### src/rtl/mesi_lru_ctrl.sv
// mesi_lru_pkg / mesi_lru_ctrl
//
// Per-access L1 controller sitting between a command source and an 8-way
// cache array. One command is accepted per handshake. The set the array
// returns is resolved into hit/miss and a victim. MESI and LRU updates are
// applied, and the whole updated set goes back to the array with a
// one-cycle write strobe. The block also reports L2 bus intent and keeps
// statistics counters.
//
// Build option:
//   CTRL_STATS_EN - when defined, the read/write/hit/miss counters are
//                   implemented. When undefined, the counter ports are tied
//                   to 0.
//
// Ports:
//   clk, rst         clock, synchronous active-high reset
//   instr_valid/ready command handshake (ready only in IDLE, never in rst)
//   instruction      command_t: opcode n, address tag/set_index/offset
//   array_cmd        captured command; its set_index addresses the array
//                    for both the read and the write-back
//   cache_out        set read by the array (sampled in EVAL)
//   cache_in         updated set to write back
//   wr_en            pulse: write cache_in to array_cmd.address.set_index
//   done             pulse: command complete
//   hit, way, l2_op  result of the last command, valid with done
//   wb_req           pulse with done: the evicted or snooped line was M
//   read_cnt, write_cnt, hit_cnt, miss_cnt  statistics
//
// SETS and WAYS live in mesi_lru_pkg because the port types depend on them.

package mesi_lru_pkg;
    localparam int SETS   = 16384;
    localparam int WAYS   = 8;
    localparam int SET_W  = $clog2(SETS);
    localparam int WAY_W  = $clog2(WAYS);
    localparam int OFF_W  = 6;
    localparam int ADDR_W = 32;
    localparam int TAG_W  = ADDR_W - SET_W - OFF_W;
    localparam int DATA_W = 32;

    typedef enum logic [1:0] {MESI_I, MESI_S, MESI_E, MESI_M} mesi_t;

    typedef struct packed {
        logic [TAG_W-1:0] tag;
        logic [SET_W-1:0] set_index;
        logic [OFF_W-1:0] offset;
    } address_t;

    typedef struct packed {
        logic [3:0] n;
        address_t   address;
    } command_t;

    typedef struct packed {
        logic [TAG_W-1:0]  tag;
        mesi_t             mesi;
        logic [WAY_W-1:0]  lru;
        logic [DATA_W-1:0] data;
    } cache_line_t;
endpackage

module mesi_lru_ctrl
    import mesi_lru_pkg::*;
#(
    parameter int CNT_W = 32
) (
    input  logic                          clk,
    input  logic                          rst,
    input  logic                          instr_valid,
    output logic                          instr_ready,
    input  command_t                      instruction,
    output command_t                      array_cmd,
    input  cache_line_t [WAYS-1:0]        cache_out,
    output cache_line_t [WAYS-1:0]        cache_in,
    output logic                          wr_en,
    output logic                          done,
    output logic                          hit,
    output logic [WAY_W-1:0]              way,
    output logic [1:0]                    l2_op,
    output logic                          wb_req,
    output logic [CNT_W-1:0]              read_cnt,
    output logic [CNT_W-1:0]              write_cnt,
    output logic [CNT_W-1:0]              hit_cnt,
    output logic [CNT_W-1:0]              miss_cnt
);

    localparam logic [1:0] L2_NONE = 2'd0;
    localparam logic [1:0] L2_READ = 2'd1;
    localparam logic [1:0] L2_RFO  = 2'd2;

    typedef enum logic [1:0] {IDLE, LOOKUP, EVAL, COMMIT} state_t;

    state_t                 state_q, state_d;
    logic                   ready_q, ready_d;
    command_t               cmd_q, cmd_d;
    cache_line_t [WAYS-1:0] set_q, set_d;
    logic                   wr_en_q, wr_en_d;
    logic                   done_q, done_d;
    logic                   hit_q, hit_d;
    logic [WAY_W-1:0]       way_q, way_d;
    logic [1:0]             l2_q, l2_d;
    logic                   wb_q, wb_d;

    // Lookup / update results, meaningful while in EVAL
    logic                   hit_v;
    logic [WAY_W-1:0]       hit_way, inv_way, lru_way, sel_way;
    logic                   inv_found;
    logic [WAY_W-1:0]       old_lru;
    logic                   is_access;
    cache_line_t [WAYS-1:0] new_set;
    logic [1:0]             l2_n;
    logic                   wb_n;
    logic                   change;

    logic                   accept;

    assign accept      = (state_q == IDLE) && instr_valid && instr_ready;
    // ready_q is cleared by reset, so ready rises one cycle after rst drops
    assign instr_ready = ready_q & ~rst;

    always_comb begin
        hit_v     = 1'b0;
        hit_way   = '0;
        inv_found = 1'b0;
        inv_way   = '0;
        lru_way   = '0;
        // Scan downward so the lowest matching index is the one left standing
        for (int i = WAYS - 1; i >= 0; i--) begin
            if (cache_out[i].mesi != MESI_I && cache_out[i].tag == cmd_q.address.tag) begin
                hit_v   = 1'b1;
                hit_way = WAY_W'(i);
            end
            if (cache_out[i].mesi == MESI_I) begin
                inv_found = 1'b1;
                inv_way   = WAY_W'(i);
            end
            if (cache_out[i].lru == WAY_W'(WAYS - 1)) begin
                lru_way = WAY_W'(i);
            end
        end

        sel_way   = hit_v ? hit_way : (inv_found ? inv_way : lru_way);
        old_lru   = cache_out[sel_way].lru;
        is_access = (cmd_q.n == 4'd0) || (cmd_q.n == 4'd1) || (cmd_q.n == 4'd2);

        new_set = cache_out;
        l2_n    = L2_NONE;
        wb_n    = 1'b0;

        if (is_access) begin
            // Age every way that was more recent than the touched one,
            // which keeps the LRU field a permutation
            for (int i = 0; i < WAYS; i++) begin
                if (cache_out[i].lru < old_lru) begin
                    new_set[i].lru = cache_out[i].lru + 1'b1;
                end
            end
            new_set[sel_way].lru = '0;

            if (!hit_v) begin
                new_set[sel_way].tag = cmd_q.address.tag;
                wb_n = (cache_out[sel_way].mesi == MESI_M);
            end

            if (cmd_q.n == 4'd1) begin
                new_set[sel_way].mesi = MESI_M;
                if (!hit_v || cache_out[sel_way].mesi == MESI_S) begin
                    l2_n = L2_RFO;
                end
            end else if (!hit_v) begin
                new_set[sel_way].mesi = MESI_E;
                l2_n = L2_READ;
            end
        end else if (cmd_q.n == 4'd3 && hit_v) begin
            new_set[sel_way].mesi = MESI_I;
        end else if (cmd_q.n == 4'd4 && hit_v) begin
            wb_n = (cache_out[sel_way].mesi == MESI_M);
            new_set[sel_way].mesi = MESI_S;
        end

        change = (new_set != cache_out);
    end

    always_comb begin
        state_d = state_q;
        ready_d = ready_q;
        cmd_d   = cmd_q;
        set_d   = set_q;
        wr_en_d = 1'b0;
        done_d  = 1'b0;
        hit_d   = hit_q;
        way_d   = way_q;
        l2_d    = l2_q;
        wb_d    = 1'b0;

        case (state_q)
            IDLE: begin
                ready_d = 1'b1;
                if (accept) begin
                    cmd_d   = instruction;
                    ready_d = 1'b0;
                    if (instruction.n <= 4'd4) begin
                        state_d = LOOKUP;
                    end else begin
                        // Clear/no-op/undefined opcodes skip the array entirely
                        state_d = COMMIT;
                        done_d  = 1'b1;
                        hit_d   = 1'b0;
                        way_d   = '0;
                        l2_d    = L2_NONE;
                    end
                end
            end
            LOOKUP: state_d = EVAL;
            EVAL: begin
                state_d = COMMIT;
                done_d  = 1'b1;
                hit_d   = hit_v;
                way_d   = sel_way;
                l2_d    = l2_n;
                wb_d    = wb_n;
                set_d   = new_set;
                wr_en_d = change;
            end
            COMMIT: begin
                state_d = IDLE;
                ready_d = 1'b1;
            end
            default: begin
                state_d = IDLE;
                ready_d = 1'b1;
            end
        endcase
    end

    always_ff @(posedge clk) begin
        if (rst) begin
            state_q <= IDLE;
            ready_q <= 1'b0;
            cmd_q   <= '0;
            set_q   <= '0;
            wr_en_q <= 1'b0;
            done_q  <= 1'b0;
            hit_q   <= 1'b0;
            way_q   <= '0;
            l2_q    <= L2_NONE;
            wb_q    <= 1'b0;
        end else begin
            state_q <= state_d;
            ready_q <= ready_d;
            cmd_q   <= cmd_d;
            set_q   <= set_d;
            wr_en_q <= wr_en_d;
            done_q  <= done_d;
            hit_q   <= hit_d;
            way_q   <= way_d;
            l2_q    <= l2_d;
            wb_q    <= wb_d;
        end
    end

    assign array_cmd = cmd_q;
    assign cache_in  = set_q;
    assign wr_en     = wr_en_q;
    assign done      = done_q;
    assign hit       = hit_q;
    assign way       = way_q;
    assign l2_op     = l2_q;
    assign wb_req    = wb_q;

`ifdef CTRL_STATS_EN
    logic [CNT_W-1:0] rd_cnt_q, rd_cnt_d;
    logic [CNT_W-1:0] wr_cnt_q, wr_cnt_d;
    logic [CNT_W-1:0] hit_cnt_q, hit_cnt_d;
    logic [CNT_W-1:0] miss_cnt_q, miss_cnt_d;

    function automatic logic [CNT_W-1:0] sat_inc(input logic [CNT_W-1:0] v);
        return (&v) ? v : v + 1'b1;
    endfunction

    // Counters change on the edge into COMMIT so they are current alongside done
    always_comb begin
        rd_cnt_d   = rd_cnt_q;
        wr_cnt_d   = wr_cnt_q;
        hit_cnt_d  = hit_cnt_q;
        miss_cnt_d = miss_cnt_q;
        if (state_q == EVAL) begin
            if (cmd_q.n == 4'd0 || cmd_q.n == 4'd2) rd_cnt_d = sat_inc(rd_cnt_q);
            if (cmd_q.n == 4'd1)                    wr_cnt_d = sat_inc(wr_cnt_q);
            if (is_access) begin
                if (hit_v) hit_cnt_d  = sat_inc(hit_cnt_q);
                else       miss_cnt_d = sat_inc(miss_cnt_q);
            end
        end else if (accept && instruction.n == 4'd8) begin
            rd_cnt_d   = '0;
            wr_cnt_d   = '0;
            hit_cnt_d  = '0;
            miss_cnt_d = '0;
        end
    end

    always_ff @(posedge clk) begin
        if (rst) begin
            rd_cnt_q   <= '0;
            wr_cnt_q   <= '0;
            hit_cnt_q  <= '0;
            miss_cnt_q <= '0;
        end else begin
            rd_cnt_q   <= rd_cnt_d;
            wr_cnt_q   <= wr_cnt_d;
            hit_cnt_q  <= hit_cnt_d;
            miss_cnt_q <= miss_cnt_d;
        end
    end

    assign read_cnt  = rd_cnt_q;
    assign write_cnt = wr_cnt_q;
    assign hit_cnt   = hit_cnt_q;
    assign miss_cnt  = miss_cnt_q;
`else
    assign read_cnt  = '0;
    assign write_cnt = '0;
    assign hit_cnt   = '0;
    assign miss_cnt  = '0;
`endif

endmodule

### config.mk
export PLATFORM = asap7
export DESIGN_NAME = mesi_lru_ctrl
export DESIGN_NICKNAME = d
export VERILOG_FILES = /design/src/rtl/mesi_lru_ctrl.sv
export SDC_FILE = /design/constraint.sdc
export NUM_CORES = 1
export LEC_CHECK = 0
export ABC_AREA = 1
export BUFFER_PORTS_ARGS = -buffer_cell BUFx2_ASAP7_75t_R
export CAP_MARGIN = 20
export CORE_AREA = 1 1 33.3 33.5
export CORNER = TC
export CTS_CLUSTER_DIAMETER = 25
export DETAILED_ROUTE_END_ITERATION = 6
export DIE_AREA = 0 0 34.3 34.5
export SLEW_MARGIN = 10
export SYNTH_ARGS = -nofsm -noshare
export SYNTH_HDL_FRONTEND = slang
export SYNTH_SLANG_ARGS = --single-unit
### constraint.sdc
# times in ps, capacitances in fF
create_clock -name clk -period 677 [get_ports clk]
set_input_delay 0 -clock clk [delete_from_list [all_inputs] [get_ports clk]]
set_output_delay 0 -clock clk [all_outputs]
set_load 0.5 [all_outputs]
==> results of run 1 <==
-- routing by layer --
metal / track usage / vias to the layer above / share of wire
M7: 0 / - / 0
M6: 0 / 0 / 0.00020
M5: 0.0273 / 12 / 0.049
M4: 0.0724 / 689 / 0.15
M3: 0.245 / 3541 / 0.48
M2: 0.266 / 19775 / 0.32
M1: - / 13825 / -
-- worst reg2reg max path, stage delays in order (launching register included) --
cell      delay, ps
DFFHQNx1         66
BUFx6f           35
XOR2x2           54
NAND2x1          10
NOR2x1           18
INVx2            12
NOR2x2           18
NOR2x2           18
NAND2x2          23
INVx2            16
AOI21x1          35
AND2x2           58
NAND3x1          23
NAND2x1          22
NOR2x2           37
NAND3x1          32
NAND2x1          14
OAI21x1          29
NAND3x1          25
NAND2x1          22
NAND2x1          18
NAND2x1          17
NOR2x1           15
AOI21x1          12
-- sequential cells by signal, summed over array words and instances, names as in the netlist --
name / flops
array_cmd: 36
cache_in: 392
done: 1
hit: 1
l2_op: 2
ready_q: 1
state_q: 2
way: 3
wb_req: 1
wr_en: 1
-- placed cells by master, fill, tap and decap left out, types with 39 or more instances in the layout --
master	n
AND2x2	39
AO21x1	125
AO22x1	272
AO32x1	126
AOI21x1	43
BUFx2	2581
BUFx3	39
DFFHQNx1	440
INVx1	541
NAND2x1	246
NAND3x1	50
NOR2x1	155
OA21x2	102
OAI21x1	45
TIELOx1	128
XOR2x2	61
-- stage by stage --
stage               cell area, µm²  hold WS, ps   util
floorplan                      351        -1.89      -
global placement               403         23.5  0.386
detailed placement             403         23.8  0.386
CTS                            471        -86.8  0.451
global route                   541        -54.4  0.518
finish                         541        -48.8  0.518
-- cells by family after synthesis --
kind of cell           share of synthesized area
AO/OA/AOI/OAI                              0.258
XOR/XNOR                                  0.0472
buffers and inverters                      0.148
flip-flops                                 0.371
other                                   0.000127
AND/OR/NAND/NOR                            0.176
-- what timing repair did --
item	in CTS	in global routing
setup endpoints to repair	0	1
hold endpoints to repair	440	439
gates resized for setup	0	1
setup buffers	0	0
hold buffers	779	934
-- cell usage after synthesis --
cell type / instances
NOR2x2: 20
OA22x2: 3
BUFx2: 274
NOR2x1: 155
DFFHQNx1: 440
AND2x4: 3
INVx2: 13
OA211x2: 3
XNOR2x1: 10
AND3x1: 32
BUFx5: 1
OR4x1: 4
XOR2x1: 9
TIELOx1: 1
BUFx12f: 7
BUFx4f: 4
XNOR2x2: 20
NOR3x1: 15
NAND2x2: 7
AOI22x1: 16
BUFx3: 11
AOI211x1: 2
INVx6: 1
AO21x1: 125
INVx4: 1
AOI21x1: 43
INVx3: 3
AO221x1: 2
BUFx6f: 18
AO22x1: 272
INVx1: 542
NAND3x1: 50
AO32x1: 126
OA21x2: 102
OAI22x1: 21
XOR2x2: 61
AOI221x1: 1
OAI21x1: 45
OR2x2: 8
NAND2x1: 247
OR3x1: 27
BUFx4: 1
AND2x2: 39
AND4x1: 11
-- layout make-up --
cell class	instances	area share
tap	301	0.0162
multi-input combinational	1479	0.307
clock inverter	9	0.00245
timing repair buffer	2642	0.362
sequential	440	0.237
clock buffer	39	0.0190
tie	128	0.0103
inverter	560	0.0460
-- worst max path at each step --
stage	cells after the start	from	endpoint	slack [ps]
after CTS	25	array_cmd[24]	wr_en	27
after global routing	22	array_cmd[24]	wr_en	3
after floorplan	24	array_cmd[28]	wr_en	111
after detailed placement	25	array_cmd[24]	wr_en	36
final	23	array_cmd[24]	wr_en	30
after global placement	26	array_cmd[25]	wr_en	46
-- power groups by stage --
| stage | Sequential, mW | Clock (mW) | Combinational [mW] |
|---|---|---|---|
| floorplan | 1.15 | 0 | 0.672 |
| global route | 1.13 | 0.647 | 1.37 |
| detailed placement | 1.15 | 0 | 0.983 |
| finish | 1.12 | 0.623 | 1.32 |
| global placement | 1.15 | 0 | 0.984 |
| CTS | 1.12 | 0.626 | 1.13 |
==> impl_results.md, run 1 <==
* Final Critical Period at 647 ps
* First-pass DRT Iterations at 4
* Hold path start: rst
* Die width at 34.3 µm
* Reg2Reg Depth at 23
* Top delay family on crit path: simple AND/OR/NAND/NOR gates
* Reg-to-Reg End: wr_en
* Final worst-path cycle share at 0.956
* Area grow syn2layout at 56.7%
* Hold WS at -48.8 ps
* Post-synthesis cell count at between 2,000 and 3,000
* CTS Sinks at between 400 and 500
* P_sw at between 1 and 1.5 mW
* Max-Cap Viols at 0
* Max stage delay cell, worst path: DFFHQNx1
* CP bufs+invs at 3
* Wl on M2 at approximately 4800 µm
* Seq pwr share at 0.367
* CP Class: reg -> reg
* Combinational share of power at 0.430
* Filler cells at 4,744
* Iter 0 DRT Violations at about 640
* Vias in the first global route at 28,692
* Max stage delay on crit path at ~66 ps
* Gr usage total at 0.125
* Seq cells post-synth at 440
* Total power divided by cell area at around 5700 nW/µm²
* GR Overflow Total at 0
* Post-route ant nets at 0
* Mapped Area at 345 µm²
* Post-synthesis sequential area ratio at 0.371
* Core area at roughly 1000 µm²
* Tot Pwr at 3.07 mW
* Area leader, netlist: DFFHQNx1
* Hold Violations, Final at just under 200
* Hold Crit Class: in -> reg
* Worst skew pair latency at 103 ps
* WHS Endpoint: cache_in[376]
* Internal power at just over 2 mW
* Antenna cells at 0
* Setup violators final at 0
* Crit end category: flip-flop
* Clock tree buffer depth at 3
* # port buffers at between 800 and 900
* Setup WS post-layout at slightly below 30 ps
* # nets final at between 5,000 and 6,000
* First-pass GRT wire length at about 18,000 µm
* Status: finished with violations
* Fmax at approximately 1500 MHz
* Clock Power Share at 0.203
* CP startpoint kind: flip-flop
* Final HPWL DP at between 9000 and 10,000 µm
* Clock root buffer: BUFx8
* RSZ-0062 raised after global routing: no
* Fin Clk Skew at between 10 and 15 ps
* Syn_area_per_cell at between 0.1 and 0.15 µm²
* M4 Wirelength at approximately 2300 µm
* M3 routed WL at 7120 µm
* R2r setup slk at between 20 and 30 ps
* Data arrival at the endpoint of the critical path at between 700 and 800 ps
* Violated checks: negative hold slack
* Fraction of layout cells with a size suffix above 1 at 0.562
* Hold path cells at 4
* Top cell type's share of synthesized area at 0.371
* Area of the multi-input gates at approximately 170 µm²
* Placer Congestion at about 0.6
* Largest net degree at the start of global routing at 136
* H-Tree Depth at 1
* Rows at 120
* CTS clock-pin slew for the worst setup and hold paths at ~17 ps
* Worst Path Max Fanout at 17
* CP Cell Sequence: BUFx6f > XOR2x2 > NAND2x1 > NOR2x1 > INVx2 > NOR2x2 > NOR2x2 > NAND2x2 > INVx2 > AOI21x1 > AND2x2 > NAND3x1 > NAND2x1 > NOR2x2 > NAND3x1 > NAND2x1 > OAI21x1 > NAND3x1 > NAND2x1 > NAND2x1 > NAND2x1 > NOR2x1 > AOI21x1
* Vias at approximately 38,000
* Die Ht at ~35 µm
* Worst r2r src: array_cmd[24]
* Max Slew Vio Count at 0
* DR vias/cell at between 6 and 7
* Post-DR wirelength/cell at roughly 2.7 µm
* Io pins at between 900 and 1,000
* Largest cells by area after synthesis: DFFHQNx1, AO22x1, INVx1, NAND2x1, BUFx2
* Cts bufs inserted at 26
* Relative slew slack at 0.321
* Yosys cell types at 44
* FF+latch area at 128 µm²
* Slew @ Worst Pin at between 200 and 250 ps
* Final TNS setup at 0 ps
* Final WL at about 15,000 µm
* Non-filler cells, final at around 5,600
* CP most frequent cell: NAND2x1
* Pleak at about 500 nW
* Post-route DRC at 0
* TritonCTS clock tree: built
* Die area at about 1200 µm²
* Peak supply drop at around 4.7 mV
* Pre-CTS setup slack at 36.0 ps
* Placed Cells at 3,832
* WP data required at 763 ps
* Sw frac at 0.329
* Ys Warns at 1
* Starting density of the core at 0.331
Note: power is estimated with default switching activity, not from simulation.
==> run 2: changes to the inputs <==
--- a/config.mk
+++ b/config.mk
@@ -5,14 +5,15 @@
 export SDC_FILE = /design/constraint.sdc
 export NUM_CORES = 1
 export LEC_CHECK = 0
-export ABC_AREA = 1
+export ABC_AREA = 0
 export BUFFER_PORTS_ARGS = -buffer_cell BUFx2_ASAP7_75t_R
 export CAP_MARGIN = 20
-export CORE_AREA = 1 1 33.3 33.5
+export CORE_AREA = 1 1 32.9 33.1
 export CORNER = TC
+export CTS_BUF_LIST = BUFx8_ASAP7_75t_R
 export CTS_CLUSTER_DIAMETER = 25
 export DETAILED_ROUTE_END_ITERATION = 6
-export DIE_AREA = 0 0 34.3 34.5
+export DIE_AREA = 0 0 33.9 34.1
 export SLEW_MARGIN = 10
 export SYNTH_ARGS = -nofsm -noshare
 export SYNTH_HDL_FRONTEND = slang
==> impl_results.md, run 2 <==
* First-pass DRT Iterations at 4 (unchanged)
* Mapped Area at 318 µm² (-8.0%)
* Worst Path Max Fanout at 8 (-9)
* Hold WS at -31.4 ps (+17.4 ps)
* Final worst-path cycle share at 0.992 (+0.0362)
* Clock root buffer: BUFx8
* FF+latch area at 128 µm² (about the same)
* Crit end category: flip-flop
* Data arrival at the endpoint of the critical path at 757 ps (+24 ps)
* Ys Warns at 1 (unchanged)
* M3 routed WL at 6780 µm (-4.8%)
* M2 usage at 0.262 (-0.00426)
* Max reg flops at 392 (unchanged)
* TritonCTS clock tree: built
* Busiest grt layer: M2
* Largest net degree at the start of global routing at 112 (-18%)
* Hold path cells at 5 (+1)
* Placer Congestion at 0.618 (+1.6%)
* Fraction of layout cells with a size suffix above 1 at 0.593 (+0.0311)
* Most frequent cells in the layout: BUFx2, INVx1, DFFHQNx1
* CP Class: reg -> reg
* Post-DR wirelength/cell at 2.79 µm (+5.0%)
* WP data required at 762 ps (about the same)
* Worst skew pair latency at 97 ps (-6 ps)
* H-Tree Depth at 2 (+1)
* Filler cells at 4,508 (-5.0%)
* Synth cell count leaders: INVx1, DFFHQNx1, AO22x1
* Area grow syn2layout at 61.1%
* Seq cells post-synth at 440 (unchanged)
* Antenna cells at 0 (unchanged)
* Cts bufs inserted at 56 (+120%)
* Most frequent cell after synthesis: INVx1
* Rows at 118 (-1.7%)
* Most common cell after layout, fill and taps aside: BUFx2
* R2r setup slk at 5 ps (-25 ps)
* CP startpoint kind: flip-flop
* Starting density of the core at 0.313 (-0.0178)
* Worst r2r src: array_cmd[28]
* CTS Sinks at 440 (unchanged)
* Vias at 36,044 (-4.8%)
* Wl on M2 at 4600 µm (-3.6%)
* Area leader, netlist: DFFHQNx1
* Post-route ant nets at 0 (unchanged)
* Iter 0 DRT Violations at 744 (+16%)
* GR Overflow Total at 0 (unchanged)
* CTS clock-pin slew for the worst setup and hold paths at 16 ps (about the same)
* M4 Wirelength at 2460 µm (+8.2%)
* Yosys cell types at 49 (+11%)
* Fmax at 1490 MHz (-3.7%)
* Core area at 1020 µm² (-2.8%)
* Hold Violations, Final at 138 (-30%)
* Status: finished with violations
* Relative slew slack at 0.139 (-0.182)
* Slew @ Worst Pin at 276 ps (+58.3 ps)
* Die Ht at 34.1 µm (-1.2%)
* Die area at 1160 µm² (-2.3%)
* Hold Crit Class: in -> reg
* Reg-to-Reg End: wr_en
* Total power divided by cell area at 4640 nW/µm² (-18%)
* Die width at 33.9 µm (-1.2%)
* Syn_area_per_cell at 0.128 µm² (+3.5%)
* First-pass GRT wire length at 17,900 µm (-1.7%)
* Layout Utilization at 0.504 (-0.0139)
* M4 usage at 0.0792 (+0.00681)
* Largest cells by area after synthesis: DFFHQNx1, AO22x1, INVx1, BUFx2, AO21x1
* Reg2Reg Depth at 16 (-30%)
* Hold path start: cache_out[181]
* Max Slew Vio Count at 0 (unchanged)
* Max-Cap Viols at 0 (unchanged)
* # port buffers at 868 (unchanged)
* Global Route M3 Usage at 0.245 (about the same)
* Tot Pwr at 2.38 mW (-22%)
* Post-synth ARST share at 0 (unchanged)
* Clock tree buffer depth at 3 (unchanged)
* DR vias/cell at 6.87 (+1.6%)
* Post-route DRC at 0 (unchanged)
* Setup violators final at 0 (unchanged)
* Violated checks: negative hold slack
* Pleak at 478 nW (-5.1%)
* Final WL at 14,700 µm (-1.6%)
* Vias in the first global route at 27,514 (-4.1%)
* Gr usage total at 0.128 (+0.00281)
* Io pins at 997 (unchanged)
* Area of the multi-input gates at 145 µm² (-13%)
* Fin Clk Skew at 8.58 ps (-2.34 ps)
* Peak supply drop at 2.59 mV (-45%)
* WHS Endpoint: cache_in[181]
* Post-synthesis sequential area ratio at 0.404 (+0.0325)
* Post-synth top flop: DFFHQNx1
* Final HPWL DP at 9820 µm (+0.96%)
* Final Critical Period at 672 ps (+24.5 ps)
* Top cell type's share of synthesized area at 0.404 (+0.0325)
* # nets final at 5,338 (-6.5%)
* Post-synthesis cell count at 2,485 (-11%)
-- run 2: cell count changes in the layout (fill, tap and decap cells not counted), moves of 37 or more --
cell | previous run | this run
AO32x1 | 126 | 28
BUFx2 | 2581 | 2469
AO22x1 | 272 | 363
NOR2x1 | 155 | 49
BUFx8 | 3 | 74
OA21x2 | 102 | 30
OAI21x1 | 45 | 7
NAND3x1 | 50 | 10
OR2x2 | 8 | 64
AND3x1 | 32 | 112
OA211x2 | 3 | 57
INVx1 | 541 | 504
NAND2x1 | 246 | 63
-- run 2: stage by stage --
| stage | cells | TNS, ps | setup slack [ps] | area [µm²] |
|---|---|---|---|---|
| 3_5_place_dp | 3517 | 0 | 0.0824 | 377 |
| 5_1_grt | 5246 | -2.17 | -1.53 | 512 |
| 3_3_place_gp | 3517 | 0 | 3.01 | 377 |
| 6_report | 5246 | 0 | 5.28 | 512 |
| 4_1_cts | 4345 | 0 | 0.230 | 445 |
| 2_1_floorplan | 2612 | 0 | 59.0 | 323 |
-- run 2: worst max-delay path by stage --
| stage | startpoint | end | slack (ps) |
|---|---|---|---|
| finish | array_cmd[28] | wr_en | 5 |
| global route | array_cmd[28] | wr_en | -2 |
| CTS | array_cmd[20] | wr_en | 0.2 |
| detailed placement | array_cmd[21] | wr_en | 0.08 |
| global placement | array_cmd[21] | wr_en | 3 |
| floorplan | array_cmd[20] | wr_en | 59 |
-- run 2: final cells by class --
cell class,instances,area share
Sequential cell,440,0.251
Clock inverter,27,0.00350
Tap cell,296,0.0169
Clock buffer,74,0.0253
Tie cell,128,0.0109
Multi-Input combinational cell,1249,0.283
Inverter,487,0.0416
Timing Repair Buffer,2545,0.368
-- run 2: repair_timing --
action | 4_1_cts | 5_1_grt
endpoints found under the hold margin | 440 | 440
resized for setup | 6 | 3
setup buffers | 1 | 25
cloned | 0 | 1
pin swaps | 1 | 5
endpoints found under the setup margin | 3 | 1
hold buffers | 726 | 875
-- run 2: power breakdown --
group	switching, mW	internal, mW	leakage, nW
sequential	0.0285	0.903	97.7
clock	0.306	0.378	19.0
combinational	0.354	0.407	362
total	0.688	1.69	478
-- run 2: critical path, stage by stage (launching register included) --
cell      delay, ps
DFFHQNx2         77
BUFx6f           29
XOR2x2           34
AND5x1           39
NAND2x1          14
OA33x2           38
OA221x2          44
OR3x1            45
BUFx3            32
AND2x4           26
AO32x1           44
AO22x1           32
OR4x1            38
OR5x1            47
OR5x1            49
OR4x1            41
OA31x2           25
-- run 2: cells by family after synthesis --
| family | Yosys count | share of synthesized area |
|---|---|---|
| buf+inv | 796 | 0.141 |
| flops | 440 | 0.404 |
| other cells | 1 | 0.000138 |
| xor+xnor | 95 | 0.0486 |
| fa+ha+maj | 4 | 0.00165 |
| compound gates | 716 | 0.277 |
| simple gates | 433 | 0.128 |
-- run 2: layer usage --
| metal | vias to the layer above | share of wire |
|---|---|---|
| M4 | 710 | 0.17 |
| M1 | 13025 | - |
| M7 | - | 0.00027 |
| M2 | 18468 | 0.31 |
| M5 | 8 | 0.055 |
| M3 | 3831 | 0.46 |
| M6 | 2 | 0.000068 |
==> run 3: changes to the inputs <==
--- a/config.mk
+++ b/config.mk
@@ -8,12 +8,12 @@
 export ABC_AREA = 0
 export BUFFER_PORTS_ARGS = -buffer_cell BUFx2_ASAP7_75t_R
 export CAP_MARGIN = 20
-export CORE_AREA = 1 1 32.9 33.1
+export CORE_AREA = 1 1 33.4 33.6
 export CORNER = TC
 export CTS_BUF_LIST = BUFx8_ASAP7_75t_R
 export CTS_CLUSTER_DIAMETER = 25
 export DETAILED_ROUTE_END_ITERATION = 6
-export DIE_AREA = 0 0 33.9 34.1
+export DIE_AREA = 0 0 34.4 34.6
 export SLEW_MARGIN = 10
 export SYNTH_ARGS = -nofsm -noshare
 export SYNTH_HDL_FRONTEND = slang
==> impl_results.md, run 3 (synthesis results as in run 2) <==
* Hold WS at -30.0 ps (+1.39 ps)
* Post-route ant nets at 0 (unchanged)
* Largest net degree at the start of global routing at 156 (+39%)
* Final HPWL DP at 9930 µm (+1.2%)
* # nets final at 5,321 (-0.32%)
* Fin Clk Skew at 7.30 ps (-1.28 ps)
* Gr usage total at 0.125 (-0.00240)
* Pleak at 473 nW (-1.2%)
* H-Tree Depth at 2 (unchanged)
* CP startpoint kind: flip-flop
* CP Class: reg -> reg
* DR vias/cell at 6.84 (-0.41%)
* Post-route DRC at 0 (unchanged)
* Cts bufs inserted at 55 (-1.8%)
* Relative slew slack at 0.118 (-0.0209)
* TritonCTS clock tree: built
* RSZ-0062 raised after global routing: no
* Slew @ Worst Pin at 282 ps (+6.67 ps)
* Max reg flops at 392 (unchanged)
* Finished Cell Area at 509 µm² (-0.53%)
* Most common cell after layout, fill and taps aside: BUFx2
* Antenna cells at 0 (unchanged)
* Iter 0 DRT Violations at 778 (+4.6%)
* Crit end category: flip-flop
* Peak supply drop at 3.64 mV (+41%)
* CTS Sinks at 440 (unchanged)
* Most frequent cells in the layout: BUFx2, INVx1, DFFHQNx1
* Post-DR wirelength/cell at 2.81 µm (+0.46%)
* CTS clock-pin slew for the worst setup and hold paths at 16 ps (about the same)
* Max Slew Vio Count at 0 (unchanged)
* First-pass GRT wire length at 18,100 µm (+1.1%)
* Post-DP Area at 378 µm² (about the same)
* Final WL at 14,700 µm (about the same)
* Die width at 34.4 µm (+1.5%)
* Violated checks: negative hold slack
* Clock tree buffer depth at 3 (unchanged)
* Worst Path Max Fanout at 15 (+7)
* Final worst-path cycle share at 0.986 (-0.00596)
* First-pass DRT Iterations at 4 (unchanged)
* Vias in the first global route at 27,802 (+1.0%)
* # port buffers at 868 (unchanged)
* Fraction of layout cells with a size suffix above 1 at 0.592 (-0.000848)
* Die Ht at 34.6 µm (+1.5%)
* Rows at 120 (+1.7%)
* Final Critical Period at 668 ps (-4.03 ps)
* Vias at 35,761 (-0.79%)
* Starting density of the core at 0.303 (-0.00984)
* Io pins at 997 (unchanged)
* WP data required at 762 ps (about the same)
* Total power divided by cell area at 4600 nW/µm² (-0.93%)
* Hold Crit Class: in -> reg
* Clock root buffer: BUFx8
* Hold Violations, Final at 136 (-1.4%)
* Placer Congestion at 0.633 (+2.4%)
* Setup violators final at 0 (unchanged)
* GR Overflow Total at 0 (unchanged)
* Data arrival at the endpoint of the critical path at 753 ps (-4 ps)
* Die area at 1190 µm² (+3.0%)
* Area grow syn2layout at 60.3%
* Core area at 1050 µm² (+3.2%)
* Final TNS setup at 0 ps (unchanged)
* Fmax at 1500 MHz (+0.60%)
* Worst skew pair latency at 95 ps (-2 ps)
* Filler cells at 4,625 (+2.6%)
* Status: finished with violations
* Max-Cap Viols at 0 (unchanged)
run 3: cell types whose count changed in the layout (fill, tap and decap cells not counted), sizes merged:
| cell | previous run | this run |
|---|---|---|
| BUF | 2619 | 2598 |
| INV | 513 | 509 |
run 3: cell type report:
class | count | area, µm² | area share
clock buffers | 69 | 12.1 | 0.0237
inverters | 487 | 21.3 | 0.0418
repair buffers | 2529 | 186 | 0.366
tie cells | 128 | 5.60 | 0.0110
clock inverters | 23 | 1.63 | 0.00321
multi-input cells | 1249 | 145 | 0.285
well taps | 301 | 8.78 | 0.0172
flip-flops and latches | 440 | 128 | 0.252
run 3: metrics by stage:
stage / utilization / hold WS, ps / setup WS (ps) / power, mW / instances
after CTS: 0.424 / -74.1 / 0.681 / 2.21 / 4347
after detailed placement: 0.361 / 24.7 / 5.12 / 1.50 / 3529
after floorplan: - / -3.53 / 59.0 / 1.31 / 2612
after global placement: 0.361 / 24.6 / 13.2 / 1.50 / 3529
after global routing: 0.486 / -38.4 / 0.883 / 2.40 / 5226
final: 0.486 / -30.0 / 9.31 / 2.34 / 5226
run 3: critical path: stages, from the launching register on:
cell      delay [ps]
DFFHQNx1          57
BUFx6f            30
OA22x2            34
OA211x2           38
NAND3x1           22
OR2x2             26
AND5x2            57
BUFx6f            28
NOR3x2            22
OA21x2            47
AO32x1            38
BUFx2             21
NOR2x1            17
XNOR2x2           39
OR5x1             49
OR5x1             51
OR4x1             41
OA31x2            26
run 3: power by group:
group          switching, mW  total [mW]  leakage (nW)  internal [mW]
Clock                  0.298       0.651          17.8          0.353
Combinational          0.355       0.761           357          0.406
Sequential            0.0278       0.930          97.5          0.903
Total                  0.681        2.34           473           1.66
run 3: worst paths after layout:
kind         slack (ps)            from  cells past startpoint       endpoint
min                 -30  cache_out[228]                      4  cache_in[229]
min reg2reg          52   cache_in[180]                      1  cache_in[180]
max reg2reg           9   array_cmd[31]                     17          wr_en
max                   9   array_cmd[31]                     17          wr_en
run 3: repair_timing:
item | 4_1_cts | 5_1_grt
pin swaps | 0 | 4
hold endpoints to repair | 440 | 440
hold buffers | 726 | 872
resized for setup | 1 | 8
gates cloned | 0 | 1
setup buffers | 0 | 6
endpoints found under the setup margin | 1 | 11
run 3: layer usage:
metal | vias to the layer above | routed length (µm) | global-route usage | part of all wire
M1 | 12980 | - | - | -
M2 | 18361 | 4540 | 0.253 | 0.31
M3 | 3657 | 6870 | 0.241 | 0.47
M4 | 739 | 2390 | 0.0779 | 0.16
M5 | 20 | 853 | 0.0442 | 0.058
M6 | 4 | 5 | 0 | 0.00034
M7 | - | 9 | 0 | 0.00061
